--- src/rtl/rps_match_ctrl_if.sv ---
// Player/host handshake and result bus of the rock-paper-scissors match controller.
// The controller is the slave; players, host and the LCD score driver sit on the master side.
interface rps_match_ctrl_if;
  logic       start;
  logic       a_valid;
  logic [1:0] a_move;
  logic       a_ready;
  logic       b_valid;
  logic [1:0] b_move;
  logic       b_ready;
  logic [3:0] score_a;
  logic [3:0] score_b;
  logic [1:0] round_result;
  logic       result_valid;
  logic       match_over;
  logic [1:0] winner;

  modport master (
    output start, a_valid, a_move, b_valid, b_move,
    input  a_ready, b_ready, score_a, score_b, round_result,
           result_valid, match_over, winner
  );

  modport slave (
    input  start, a_valid, a_move, b_valid, b_move,
    output a_ready, b_ready, score_a, score_b, round_result,
           result_valid, match_over, winner
  );
endinterface

--- src/rtl/rps_match_ctrl.sv ---
// Rock-paper-scissors match controller: collects one move per player per round,
// judges it, keeps scores, holds each result for display and detects the match winner.
module rps_match_ctrl #(
  parameter int unsigned WIN_SCORE      = 3,
  parameter int unsigned HOLD_CYCLES    = 50_000_000,
  parameter int unsigned TIMEOUT_CYCLES = 500_000_000
) (
  input logic            clk,
  input logic            rst_n,
  rps_match_ctrl_if.slave bus
);

  typedef enum logic [2:0] {S_IDLE, S_COLLECT, S_JUDGE, S_HOLD, S_OVER} state_t;

  localparam logic [31:0] TO_LAST   = 32'(TIMEOUT_CYCLES - 1);
  localparam logic [31:0] HOLD_LAST = 32'(HOLD_CYCLES - 1);
  localparam logic [3:0]  WIN4      = 4'(WIN_SCORE);

  state_t      state, state_nx;
  logic [31:0] cnt, cnt_nx;
  logic        a_got, a_got_nx, b_got, b_got_nx;
  logic [1:0]  a_mv, a_mv_nx, b_mv, b_mv_nx;
  logic        a_rdy, a_rdy_nx, b_rdy, b_rdy_nx;
  logic [3:0]  sc_a, sc_a_nx, sc_b, sc_b_nx;
  logic [1:0]  rr, rr_nx, win, win_nx;
  logic        rv, rv_nx, over, over_nx;
  logic        acc_a, acc_b;

  // Illegal move (00) completes the handshake but is never latched.
  assign acc_a = bus.a_valid && a_rdy && (bus.a_move != 2'b00);
  assign acc_b = bus.b_valid && b_rdy && (bus.b_move != 2'b00);

  function automatic logic a_beats(input logic [1:0] x, input logic [1:0] y);
    return (x == 2'b01 && y == 2'b10) || (x == 2'b10 && y == 2'b11) ||
           (x == 2'b11 && y == 2'b01);
  endfunction

  always_ff @(posedge clk) begin
    if (!rst_n) begin
      state <= S_IDLE;
      cnt   <= '0;
      a_got <= 1'b0;
      b_got <= 1'b0;
      a_mv  <= '0;
      b_mv  <= '0;
      a_rdy <= 1'b0;
      b_rdy <= 1'b0;
      sc_a  <= '0;
      sc_b  <= '0;
      rr    <= '0;
      rv    <= 1'b0;
      over  <= 1'b0;
      win   <= '0;
    end else begin
      state <= state_nx;
      cnt   <= cnt_nx;
      a_got <= a_got_nx;
      b_got <= b_got_nx;
      a_mv  <= a_mv_nx;
      b_mv  <= b_mv_nx;
      a_rdy <= a_rdy_nx;
      b_rdy <= b_rdy_nx;
      sc_a  <= sc_a_nx;
      sc_b  <= sc_b_nx;
      rr    <= rr_nx;
      rv    <= rv_nx;
      over  <= over_nx;
      win   <= win_nx;
    end
  end

  always_comb begin
    state_nx = state;
    cnt_nx   = cnt;
    a_got_nx = a_got;
    b_got_nx = b_got;
    a_mv_nx  = a_mv;
    b_mv_nx  = b_mv;
    a_rdy_nx = a_rdy;
    b_rdy_nx = b_rdy;
    sc_a_nx  = sc_a;
    sc_b_nx  = sc_b;
    rr_nx    = rr;
    rv_nx    = 1'b0;
    over_nx  = over;
    win_nx   = win;
    case (state)
      S_IDLE, S_OVER: begin
        if (bus.start) begin
          state_nx = S_COLLECT;
          cnt_nx   = '0;
          a_got_nx = 1'b0;
          b_got_nx = 1'b0;
          a_rdy_nx = 1'b1;
          b_rdy_nx = 1'b1;
          sc_a_nx  = '0;
          sc_b_nx  = '0;
          rr_nx    = '0;
          over_nx  = 1'b0;
          win_nx   = '0;
        end
      end
      S_COLLECT: begin
        cnt_nx = cnt + 32'd1;
        if (a_got && b_got) begin
          state_nx = S_JUDGE;
        end else begin
          if (acc_a) begin
            a_got_nx = 1'b1;
            a_mv_nx  = bus.a_move;
          end
          if (acc_b) begin
            b_got_nx = 1'b1;
            b_mv_nx  = bus.b_move;
          end
          a_rdy_nx = !a_got_nx;
          b_rdy_nx = !b_got_nx;
          // A move accepted on the timeout edge is already in *_got_nx and still counts.
          if (TIMEOUT_CYCLES != 0 && cnt == TO_LAST && !(a_got_nx && b_got_nx)) begin
            state_nx = S_JUDGE;
            a_rdy_nx = 1'b0;
            b_rdy_nx = 1'b0;
          end
        end
      end
      S_JUDGE: begin
        state_nx = S_HOLD;
        cnt_nx   = '0;
        rv_nx    = 1'b1;
        if (a_got && b_got)
          rr_nx = (a_mv == b_mv) ? 2'b11 : (a_beats(a_mv, b_mv) ? 2'b01 : 2'b10);
        else if (a_got)
          rr_nx = 2'b01;
        else if (b_got)
          rr_nx = 2'b10;
        else
          rr_nx = 2'b11;
        if (rr_nx == 2'b01 && sc_a < WIN4) sc_a_nx = sc_a + 4'd1;
        if (rr_nx == 2'b10 && sc_b < WIN4) sc_b_nx = sc_b + 4'd1;
      end
      S_HOLD: begin
        cnt_nx = cnt + 32'd1;
        if (cnt == HOLD_LAST) begin
          if (sc_a == WIN4 || sc_b == WIN4) begin
            state_nx = S_OVER;
            over_nx  = 1'b1;
            win_nx   = (sc_a == WIN4) ? 2'b01 : 2'b10;
          end else begin
            state_nx = S_COLLECT;
            cnt_nx   = '0;
            a_got_nx = 1'b0;
            b_got_nx = 1'b0;
            a_rdy_nx = 1'b1;
            b_rdy_nx = 1'b1;
          end
        end
      end
      default: state_nx = S_IDLE;
    endcase
  end

  assign bus.a_ready      = a_rdy;
  assign bus.b_ready      = b_rdy;
  assign bus.score_a      = sc_a;
  assign bus.score_b      = sc_b;
  assign bus.round_result = rr;
  assign bus.result_valid = rv;
  assign bus.match_over   = over;
  assign bus.winner       = win;

endmodule

--- src/flat_wrapper.sv ---
// flat-port wrapper written by rule: the top's interface ports become plain ports
module rps_match_ctrl_flat 
#(
  parameter int unsigned WIN_SCORE      = 3,
  parameter int unsigned HOLD_CYCLES    = 50_000_000,
  parameter int unsigned TIMEOUT_CYCLES = 500_000_000
)
  (clk, rst_n, bus_start, bus_a_valid, bus_a_move, bus_b_valid, bus_b_move, bus_a_ready, bus_b_ready, bus_score_a, bus_score_b, bus_round_result, bus_result_valid, bus_match_over, bus_winner);
  rps_match_ctrl_if bus_i ();
  input logic clk;
  input logic rst_n;
  input wire logic [$bits(bus_i.start)-1:0] bus_start;
  input wire logic [$bits(bus_i.a_valid)-1:0] bus_a_valid;
  input wire logic [$bits(bus_i.a_move)-1:0] bus_a_move;
  input wire logic [$bits(bus_i.b_valid)-1:0] bus_b_valid;
  input wire logic [$bits(bus_i.b_move)-1:0] bus_b_move;
  output wire logic [$bits(bus_i.a_ready)-1:0] bus_a_ready;
  output wire logic [$bits(bus_i.b_ready)-1:0] bus_b_ready;
  output wire logic [$bits(bus_i.score_a)-1:0] bus_score_a;
  output wire logic [$bits(bus_i.score_b)-1:0] bus_score_b;
  output wire logic [$bits(bus_i.round_result)-1:0] bus_round_result;
  output wire logic [$bits(bus_i.result_valid)-1:0] bus_result_valid;
  output wire logic [$bits(bus_i.match_over)-1:0] bus_match_over;
  output wire logic [$bits(bus_i.winner)-1:0] bus_winner;
  assign bus_i.start = bus_start;
  assign bus_i.a_valid = bus_a_valid;
  assign bus_i.a_move = bus_a_move;
  assign bus_i.b_valid = bus_b_valid;
  assign bus_i.b_move = bus_b_move;
  assign bus_a_ready = bus_i.a_ready;
  assign bus_b_ready = bus_i.b_ready;
  assign bus_score_a = bus_i.score_a;
  assign bus_score_b = bus_i.score_b;
  assign bus_round_result = bus_i.round_result;
  assign bus_result_valid = bus_i.result_valid;
  assign bus_match_over = bus_i.match_over;
  assign bus_winner = bus_i.winner;
  rps_match_ctrl #(.WIN_SCORE(WIN_SCORE), .HOLD_CYCLES(HOLD_CYCLES), .TIMEOUT_CYCLES(TIMEOUT_CYCLES)) u_core (.clk(clk), .rst_n(rst_n), .bus(bus_i));
endmodule
--- config.mk ---
export PLATFORM = asap7
export DESIGN_NAME = rps_match_ctrl_flat
export DESIGN_NICKNAME = d
export VERILOG_FILES = /design/src/rtl/rps_match_ctrl_if.sv /design/src/rtl/rps_match_ctrl.sv /design/src/flat_wrapper.sv
export SDC_FILE = /design/constraint.sdc
export NUM_CORES = 1
export LEC_CHECK = 0
export ABC_AREA = 1
export ABC_CLOCK_PERIOD_IN_PS = 780
export BUFFER_PORTS_ARGS = -buffer_cell BUFx2_ASAP7_75t_R
export CAP_MARGIN = 25
export CORE_ASPECT_RATIO = 1.75
export CORE_MARGIN = 3
export CORE_UTILIZATION = 50
export CORNER = TC
export CTS_CLUSTER_DIAMETER = 10
export CTS_CLUSTER_SIZE = 20
export DETAILED_ROUTE_END_ITERATION = 10
export GPL_TIMING_DRIVEN = 1
export HOLD_SLACK_MARGIN = 3.0
export PLACE_DENSITY_LB_ADDON = 0.3
export SYNTH_ARGS = -nofsm -noshare
export SYNTH_HDL_FRONTEND = slang
export SYNTH_SLANG_ARGS = --single-unit
--- constraint.sdc ---
# times in ps, capacitances in fF
create_clock -name clk -period 780 [get_ports clk]
set_clock_uncertainty 10 [all_clocks]
set_input_delay 156 -clock clk [delete_from_list [all_inputs] [get_ports clk]]
set_output_delay 156 -clock clk [all_outputs]
set_load 1 [all_outputs]
### Word-level counts from Yosys, hierarchy flattened

Index checks and enable logic that the tools add are counted.

* register bits: 57
* bits of input ports: 9
* output and inout port bits: 16
* word-level logic and storage cells: 133

* $add $sub $neg: 3
* magnitude comparators: 2
* equality and inequality tests: 25
* mux-type cells: 53
* bitwise logic cells: 1
* reductions and logical operators: 35

Operator list (number)
* $pmux W32 S4: 1
* $mux W32: 3
* $add A32 B1 Y32 const B: 1
* $eq A32 B26 Y1 const B: 1
* $eq A32 B29 Y1 const B: 1
* $mux W1: 22
* $mux W2: 9
* $pmux W4 S2: 2
* $mux W3: 5
* $reduce_and A3 Y1: 5
* $logic_and A1 B1 Y1: 12
* $mux W4: 3
* $pmux W1 S3: 4
* $pmux W3 S4: 1
* $eq A2 B2 Y1 const B: 5
* $add A4 B1 Y4 const B: 2
* $eq A4 B2 Y1 const B: 2
* $lt A4 B2 Y1 const B: 2
* $ne A2 B1 Y1 const B: 4
* $pmux W2 S2: 2
* $reduce_bool A2 Y1: 4
* $eq A2 B1 Y1 const B: 3
* $eq A3 B2 Y1 const B: 2
* $ne A2 B2 Y1 const B: 3
* other kinds (15): 20

### Longest topological paths before layout

Gate-level depths: netlist (run 1).

* word-level depth: 12
* gate-level depth with buffers: 11
* depth with buffers taken out: 10

### Least setup slack after synthesis (run 1)

Ideal clock, no wire load.

* kind: input -> register
* start point: in bus_start
* end point: reg u_core.cnt[8]
* setup time: 19.5 ps
* arrival time: 340.4 ps
* required time: 750.5 ps
* slack: 410.2 ps
* cell stages on the path: 7
* path buffers: 1
* path through: NAND3x1 > INVx1 > AO21x1 > AND2x2 > AOI21x1 > BUFx3 > AND3x4

* word-level cells in the longest chain between the ends: 2

Ends and longest elaborated chain
* from (decl): RTL line flat_wrapper.sv:12 `input wire logic [$bits(bus_i.start)-1:0] bus_start;`
* $ne A2 B2 Y1 (no line)
* $reduce_and A2 Y1 (no line)
* to (signal assigned): RTL line rps_match_ctrl.sv:56 `cnt <= cnt_nx;`
* to (decl): RTL line rps_match_ctrl.sv:20 `logic [31:0] cnt, cnt_nx;`

Every way passes these cells.
A chain may end at the register's enable or synchronous reset.

==> qor.yml, run 1 <==
global_routing:
  grt_pass1_vias: 3562
  track_usage: 0.0453
  grt_overflow: 0
  grt_pass1_wl_um: 1660
  grt_max_degree: 16
setup_path:
  ff2ff_path_depth: 9
  endpoint: "u_core.cnt[13]"
  crit_path_start_kind: "input port"
  crit_chain: "BUFx2 > INVx1 > AOI21x1 > BUFx3 > AND3x4"
  crit_path_top_delay_cell: "AOI21x1"
  cp.arrival_ps: 479
  crit_type: "input port to register"
  slowest_delay_ps: 110
  r2r_end: "u_core.cnt[13]"
  ff2ff_setup_slack_ps: 402
  critPathMaxFanout: 15
  startpoint: "rst_n"
  r2r-start: "u_core.cnt[16]"
  cp.required_ps: 819
  endpoint_kind: "register"
clock_network:
  holdBufCountCts: 0
  cts_max_path_buffers: 2
  worstSkewPairLatency_ps: 64
  cts_resized: 0
  cts_buffers: 9
  cts-root-buf: "BUFx4"
  cts_setup_buffers: 0
  cts.clk_slew.worst_paths_ps: 25
  cts_tree: "done"
  clock-sinks: 57
  h-tree-depth: 3
placement:
  portBuffers: 24
  hpwl_um: 847
  place_congestion: 0.535
  placed_cells: 577
detailed_routing:
  totalWireLength_um: 1030
  antenna_left: 0
  via_per_inst: 5.97
  wl_per_cell_um: 1.74
  vias: 3545
  detailedRoute.firstIterationViolations: 42
  drc: 0
  dr.pass1.iters: 2
synthesis:
  synth_fp_nets: 471
  synth_top_area_share: 0.297
  synth_cell_type_count: 36
  netlist_area_um2: 56.0
  syn_avg_cell_area_um2: 0.121
  ys_warn_count: 1
  ys_dominant_reg_cell: "DFFHQNx1"
  synthTopCellsByArea: "DFFHQNx1 (30%), NOR2x1 (8.3%), NAND2x1 (7.8%), AND2x2 (5.8%), NAND3x1 (5.7%)"
  synthArstFlopShare: 0
  synthCells: 462
  synth_commonest_cells: "INVx1 (72), DFFHQNx1 (57), NOR2x1 (53)"
  yosysMostFrequentCell: "INVx1"
  ys_ff_latch: 57
  ys_seq_area_frac: 0.297
  synth.largest_area_cell: "DFFHQNx1"
floorplan:
  dieArea_um2: 280
  num_io_pins: 25
  fp.dieH_um: 20.0
  die_w_um: 14.0
  fp.coreArea_um2: 107
  rows: 50
  initial_core_util: 0.523
sta:
  setup_tns_ps: 0
  period_minus_slack_ps: 441
  rsz0062_at_grt: "no"
  drv_slew: 0
  worst_pin_slew_ps: 187
  clock.fmax_mhz: 2270
  slew_headroom: 0.417
  fin_crit_sh: 0.565
  setup_viol: 0
  final_hold_viol_count: 0
pwr:
  p_per_area_mw_per_mm2: 3800
  finalPower_w: 0.000238
  ir_drop_v: 0.00137
  power.leakage_nw: 54.2
run:
  cap_violations: 0
min_path:
  hp-class: "register to register"
layout:
  area_delta_synth_final_pct: 11.7
  layout.cells.non_filler: 594
  final_nets: 498
  layout-drive-gt1-share: 0.267
  antennaDiodeCount: 0
status:
  run_status: "completed"
## cell usage in the layout (no fill, tap or decap), types with 4 or more instances in the layout
master | Yosys | final
OAI21x1 | 21 | 21
DFFHQNx1 | 57 | 57
NOR2x2 | 5 | 5
AND3x2 | 4 | 4
AOI21x1 | 24 | 24
XOR2x2 | 5 | 5
BUFx2 | 4 | 24
AO21x1 | 16 | 16
AOI211x1 | 5 | 5
NAND2x2 | 6 | 6
NOR2x1 | 53 | 53
AND3x4 | 8 | 8
OA21x2 | 12 | 12
BUFx4 | 0 | 9
NOR3x1 | 9 | 9
AND2x2 | 37 | 37
NAND3x1 | 20 | 20
INVx1 | 72 | 72
NAND2x1 | 50 | 50
AND3x1 | 23 | 23
## registers in the layout, summed over array words and instances, names as in the netlist
name,cells
u_core.a_got,1
u_core.a_mv,2
u_core.b_got,1
u_core.b_mv,2
u_core.bus.a_ready,1
u_core.bus.b_ready,1
u_core.bus.match_over,1
u_core.bus.result_valid,1
u_core.bus.round_result,2
u_core.bus.score_a,4
u_core.bus.score_b,4
u_core.bus.winner,2
u_core.cnt,32
u_core.state,3
## routing by layer
layer / GRT usage / wire [um] / up-vias
M1: - / - / 1532
M2: 0.0804 / 354 / 1883
M3: 0.108 / 599 / 101
M4: 0.00806 / 40 / 29
M5: 0.0193 / 38 / 0
M6: 0 / 0 / 0
M7: 0 / 0 / -
## metrics by stage
step           setup slack, ps  area (um2)  hold slack [ps]   util
4_1_cts                    340        62.4             49.5  0.582
6_report                   339        62.6             48.2  0.584
3_3_place_gp               278        59.8             48.4  0.558
2_1_floorplan              410        56.0             45.8      -
3_5_place_dp               270        59.8             49.6  0.558
5_1_grt                    330        62.6             50.1  0.584
## power breakdown
group	internal [W]	switching, W	total [W]
Sequential	0.0000907	0.00000289	0.0000936
Combinational	0.0000155	0.0000288	0.0000443
Clock	0.0000629	0.0000367	0.0000997
## how the worst min path moves through the flow
stage / start / end / slack (ps) / cells after the start
3_5_place_dp: u_core.bus.score_a[1] / u_core.bus.score_a[1] / 50 / 1
4_1_cts: u_core.bus.score_a[1] / u_core.bus.score_a[1] / 50 / 1
2_1_floorplan: u_core.bus.score_a[1] / u_core.bus.score_a[1] / 46 / 1
5_1_grt: u_core.bus.score_a[1] / u_core.bus.score_a[1] / 50 / 1
6_report: u_core.bus.score_a[1] / u_core.bus.score_a[1] / 48 / 1
3_3_place_gp: u_core.bus.score_a[1] / u_core.bus.score_a[1] / 48 / 1
## logic make-up after synthesis
logic type	after synthesis	synth area share
flops	57	0.297
simple gates	229	0.435
buf+inv	84	0.0757
xor+xnor	9	0.0260
compound gates	83	0.167
## cell type report
type,instances,area (um2)
Clock buffer,13,2.35
Clock inverter,3,0.248
Fill cell,599,44.6
Inverter,74,3.28
Multi-Input combinational cell,321,35.2
Sequential cell,57,16.6
Tap cell,100,2.92
Timing Repair Buffer,26,1.98
## worst max-delay path: cells and delay by family
kind / cells / cell delay [ps]
compound gates: 1 / 110
buf+inv: 3 / 176
simple gates: 1 / 30
No activity file was read; power rests on OpenSTA's default activity.
==> run 2, diff against run 1 <==
- ABC_CLOCK_PERIOD_IN_PS: 780 -> 450
- clock period: 780 -> 450 ps (I/O delays scaled with it)
==> run 2 against run 1 <==
Net effect:
- clock-buffer cell count is 2 higher
- largest power group is now sequential cells
- final cell count is 0.17% higher
- die area stayed put
- utilization is 0.56 points lower
- largest cell class unchanged
==> qor.yml, run 2 (synthesis results as in run 1) <==
global_routing:
  grt_pass1_wl_um: 1670
  grt_overflow: 0
  grt_pass1_vias: 3609
  track_usage: 0.0459
  grt_max_degree: 15
layout:
  layout_commonest_cell: "INVx1"
  utilization: 0.578
  regMostFlops: "u_core.cnt"
  antennaDiodeCount: 0
  layout-drive-gt1-share: 0.269
  largest_reg_flops: 32
  finalInstanceArea_um2: 62.0
  final_cell_mix: "INVx1 (72), DFFHQNx1 (57), NOR2x1 (53)"
  layout.cells.non_filler: 595
  final_nets: 500
  area_delta_synth_final_pct: 10.6
setup_path:
  crit_cells: 9
  crit_path_start_kind: "register"
  worst-path-buf-inv: 1
  cp.required_ps: 489
  slowest_delay_ps: 68
  critPathMaxFanout: 9
  crit_chain: "NOR2x2 > AND2x4 > NAND2x2 > NOR2x2 > NAND2x1 > OAI21x1 > AOI21x1 > BUFx3 > AND3x2"
  endpoint: "u_core.cnt[30]"
  cp.arrival_ps: 394
  ff2ff_path_depth: 9
  ff2ff_setup_slack_ps: 95
  crit_path_top_delay_cell: "DFFHQNx1"
  endpoint_kind: "register"
  crit_family: "simple AND/OR/NAND/NOR gates"
  r2r-start: "u_core.cnt[13]"
  crit_type: "register to register"
  startpoint: "u_core.cnt[13]"
  r2r_end: "u_core.cnt[30]"
  crit_path_frequent_cell: "NOR2x2"
status:
  run_status: "completed"
detailed_routing:
  wl_m4_um: 45
  drc: 0
  wl_per_cell_um: 1.77
  m2_length_um: 351
  vias: 3661
  detailedRoute.firstIterationViolations: 24
  wl_m3_um: 617
  via_per_inst: 6.15
  totalWireLength_um: 1050
  antenna_left: 0
  dr.pass1.iters: 4
pwr:
  p_per_area_mw_per_mm2: 5970
  p_comb_frac: 0.207
  pwr-share-clk: 0.353
  p_sw_w: 0.000110
  ir_drop_v: 0.00167
  pwr-share-seq: 0.440
  swShare: 0.297
  internal_power_w: 0.000260
  power.leakage_nw: 53.0
sta:
  clock.fmax_mhz: 2820
  setup_tns_ps: 0
  setup_viol: 0
  worst_pin_slew_ps: 101
  period_minus_slack_ps: 355
  final_hold_viol_count: 0
  slew_headroom: 0.683
  fin_crit_sh: 0.788
  whs_ps: 49.8
  drv_slew: 0
  rsz0062_at_grt: "no"
clock_network:
  worstSkewPairLatency_ps: 62
  h-tree-depth: 3
  cts.clk_slew.worst_paths_ps: 21
  cts_resized: 0
  clock-sinks: 57
  cts_tree: "done"
  cts_max_path_buffers: 2
  holdBufCountCts: 0
  cts_setup_buffers: 0
  cts-root-buf: "BUFx4"
  cts_buffers: 9
min_path:
  hp-start: "u_core.bus.score_a[1]"
  hp-class: "register to register"
floorplan:
  num_io_pins: 25
  initial_core_util: 0.523
  rows: 50
  die_w_um: 14.0
  dieArea_um2: 280
  fp.coreArea_um2: 107
  fp.dieH_um: 20.0
run:
  cap_violations: 0
placement:
  place_congestion: 0.575
  hpwl_um: 871
  placed_cell_area_um2: 60.1
  portBuffers: 24
  placed_cells: 580
==> run 2: cell types whose count changed in the layout (fill, tap and decap cells not counted), sizes merged <==
cell,change
BUF,+4
INV,-3
==> run 2: per-stage QoR <==
step | worst slack [ps] | power [W]
after global placement | 79.0 | 0.000245
after detailed placement | 73.5 | 0.000246
after global routing | 84.0 | 0.000380
after CTS | 97.1 | 0.000372
final | 95.5 | 0.000370
after floorplan | 146 | 0.000235
==> run 2: power by group through the flow <==
stage	Sequential, W	Clock, W	Combinational [W]
detailed placement	0.000169	0	0.0000769
CTS	0.000163	0.000132	0.0000772
global route	0.000163	0.000137	0.0000803
floorplan	0.000168	0	0.0000669
finish	0.000163	0.000131	0.0000767
global placement	0.000169	0	0.0000762
==> run 2: worst register-to-register path, stage by stage (launching register included) <==
cell and delay (ps):
DFFHQNx1 68, NOR2x2 30, AND2x4 36, NAND2x2 17
NOR2x2 17, NAND2x1 15, OAI21x1 19, AOI21x1 53
BUFx3 47, AND3x2 33
==> run 2: final cells by class <==
class	instances	area, um2
multi-input cells	321	35.2
fillers	585	45.2
flip-flops and latches	57	16.6
repair buffers	28	2.10
well taps	100	2.92
clock buffers	15	1.88
inverters	74	3.28
==> run 2: routing by layer <==
metal  GRT usage  share of wire
M2        0.0799           0.33
M3         0.110           0.59
M4        0.0107          0.043
M5        0.0177          0.037
M6             0              0
M7             0              0
==> run 2: how the worst min path moves through the flow <==
| stage | to | slack (ps) | cells past startpoint |
|---|---|---|---|
| after global routing | u_core.a_mv[0] | 47 | 2 |
| after floorplan | u_core.bus.score_a[1] | 46 | 1 |
| final | u_core.bus.score_a[1] | 50 | 1 |
| after global placement | u_core.bus.score_a[1] | 51 | 1 |
| after detailed placement | u_core.bus.score_a[1] | 50 | 1 |
| after CTS | u_core.state[0] | 49 | 3 |
==> run 3, diff against run 2 <==
- ABC_AREA: 1 -> 0
- ABC_CLOCK_PERIOD_IN_PS: 450 -> 340
- clock period: 450 -> 340 ps (I/O delays scaled with it)
==> run 3 against run 2 <==
Net effect:
- synthesized cell count down 22%
- power rose by 11%
- worst setup slack worse by 88 ps
- utilization up 3.8 points
- largest cell class unchanged
==> qor.yml, run 3 <==
status:
  run_status: "completed"
global_routing:
  gr-usage-m4: 0.0129
  grt_overflow: 0
  grt_max_degree: 21
  track_usage: 0.0466
  grt_pass1_vias: 3228
  grt_pass1_wl_um: 1480
  use_m3: 0.111
  grt_busiest_layer: "M3"
  use_m2: 0.0810
placement:
  hpwl_um: 750
  post-place-ws_ps: 10.9
  place_congestion: 0.563
  placed_cell_area_um2: 51.4
  portBuffers: 24
synthesis:
  synth_top_area_share: 0.369
  ys_seq_area_frac: 0.369
  synthTopCellsByArea: "DFFHQNx1 (37%), AND3x1 (6.4%), OR4x1 (6.1%), OR3x1 (5.2%), NAND2x1 (4.7%)"
  ys_ff_latch: 57
  netlist_area_um2: 45.1
  synth.largest_area_cell: "DFFHQNx1"
  synth_fp_nets: 370
  synthCells: 361
  ys_warn_count: 1
  ys_dominant_reg_cell: "DFFHQNx1"
  syn_avg_cell_area_um2: 0.125
  synth_commonest_cells: "DFFHQNx1 (57), INVx1 (42), AND3x1 (33)"
  yosysMostFrequentCell: "DFFHQNx1"
  synthArstFlopShare: 0
  synth_cell_type_count: 29
sta:
  final_hold_viol_count: 0
  setup_slack_ps: 7.37
  slew_headroom: 0.751
  fin_crit_sh: 0.978
  rsz0062_at_grt: "no"
  worst_pin_slew_ps: 79.7
  setup_tns_ps: 0
  clock.fmax_mhz: 3010
  period_minus_slack_ps: 333
  drv_slew: 0
  setup_viol: 0
setup_path:
  ff2ff_path_depth: 7
  cp.arrival_ps: 372
  critPathMaxFanout: 5
  cp.required_ps: 379
  crit_chain: "OR4x1 > OR3x1 > OR4x1 > BUFx3 > OR4x1 > XOR2x2 > AND2x2"
  endpoint_kind: "register"
  crit_path_frequent_cell: "OR4x1"
  ff2ff_setup_slack_ps: 7
  slowest_delay_ps: 54
  crit_cells: 7
  crit_path_top_delay_cell: "DFFHQNx1"
  crit_family: "simple AND/OR/NAND/NOR gates"
  crit_type: "register to register"
  crit_path_start_kind: "register"
  worst-path-buf-inv: 1
clock_network:
  cts_max_path_buffers: 2
  cts_buffers: 9
  worstSkewPairLatency_ps: 62
  cts.clk_slew.worst_paths_ps: 20
  cts_tree: "done"
  h-tree-depth: 3
  clock-sinks: 57
  cts_resized: 0
  cts_setup_buffers: 0
  cts-root-buf: "BUFx4"
  holdBufCountCts: 0
layout:
  final_nets: 428
  regMostFlops: "u_core.cnt"
  layout_commonest_cell: "DFFHQNx1"
  area_delta_synth_final_pct: 18.4
  layout-drive-gt1-share: 0.340
  final_cell_mix: "DFFHQNx1 (57), INVx1 (42), BUFx3 (40)"
  utilization: 0.616
  antennaDiodeCount: 0
  finalInstanceArea_um2: 53.4
  largest_reg_flops: 32
pwr:
  internal_power_w: 0.000316
  pwr-share-clk: 0.407
  p_comb_frac: 0.095
  swShare: 0.230
  finalPower_w: 0.000411
  pwr-share-seq: 0.498
  power.leakage_nw: 51.3
  p_sw_w: 0.0000946
  ir_drop_v: 0.00219
  p_per_area_mw_per_mm2: 7690
min_path:
  holdPathStages: 2
  hp-class: "input port to register"
detailed_routing:
  wl_per_cell_um: 1.78
  antenna_left: 0
  m2_length_um: 317
  wl_m3_um: 521
  dr.pass1.iters: 4
  vias: 3279
  totalWireLength_um: 913
  detailedRoute.firstIterationViolations: 92
  drc: 0
  wl_m4_um: 38
  via_per_inst: 6.38
run:
  cap_violations: 0
floorplan:
  initial_core_util: 0.521
  rows: 45
  die_w_um: 13.2
  fp.dieH_um: 18.6
  dieArea_um2: 245
  num_io_pins: 25
  fp.coreArea_um2: 86.6
## run 3: changes by cell type after synthesis, sizes merged, moves of 11 or more
cell,change
NOR2,-43
INV,-32
NAND2,-32
OR3,+24
OR4,+24
NAND3,-20
AOI21,-18
AND2,-17
OA211,+11
## run 3: area by class of cell
type / instances / area, um2
clock buffers: 16 / 1.87
fillers: 480 / 33.2
inverters: 42 / 1.84
multi-input cells: 244 / 25.0
flip-flops and latches: 57 / 16.6
well taps: 90 / 2.62
repair buffers: 65 / 5.39
## run 3: worst paths after layout
path | startpoint | end
setup reg to reg | u_core.cnt[2] | u_core.cnt[21]
setup / recovery | u_core.cnt[2] | u_core.cnt[21]
hold / removal | bus_b_move[1] | u_core.b_mv[1]
hold reg to reg | u_core.bus.score_b[1] | u_core.bus.score_b[1]
## run 3: logic make-up after synthesis
logic type / Yosys count / share of synthesized area
XOR/XNOR: 12 / 0.0427
AO/OA/AOI/OAI: 63 / 0.166
AND/OR/NAND/NOR: 169 / 0.347
buffers and inverters: 60 / 0.0763
flip-flops: 57 / 0.369
## run 3: worst reg2reg max path: cells and delay by family (launching register included)
family                 cells  stage delay [ps]
AND/OR/NAND/NOR            5              197
flip-flops                 1               54
XOR/XNOR                   1               35
buffers and inverters      1               26
## run 3: metal layers
layer	vias to the layer above	part of all wire
M7	-	0
M6	0	0
M5	0	0.038
M4	29	0.042
M3	111	0.57
M2	1755	0.35
M1	1384	-
## run 3: metrics by stage
stage	instances	hold WS (ps)
2_1_floorplan	361	51.9
3_3_place_gp	497	54.1
3_5_place_dp	497	53.9
4_1_cts	513	28.0
5_1_grt	514	26.3
6_report	514	30.4
## run 3: power groups by stage
| stage | Sequential (W) | Combinational (W) | Clock, W |
|---|---|---|---|
| 2_1_floorplan | 0.000212 | 0.0000305 | 0 |
| 3_3_place_gp | 0.000212 | 0.0000390 | 0 |
| 3_5_place_dp | 0.000212 | 0.0000392 | 0 |
| 4_1_cts | 0.000204 | 0.0000393 | 0.000169 |
| 5_1_grt | 0.000204 | 0.0000410 | 0.000175 |
| 6_report | 0.000204 | 0.0000391 | 0.000167 |
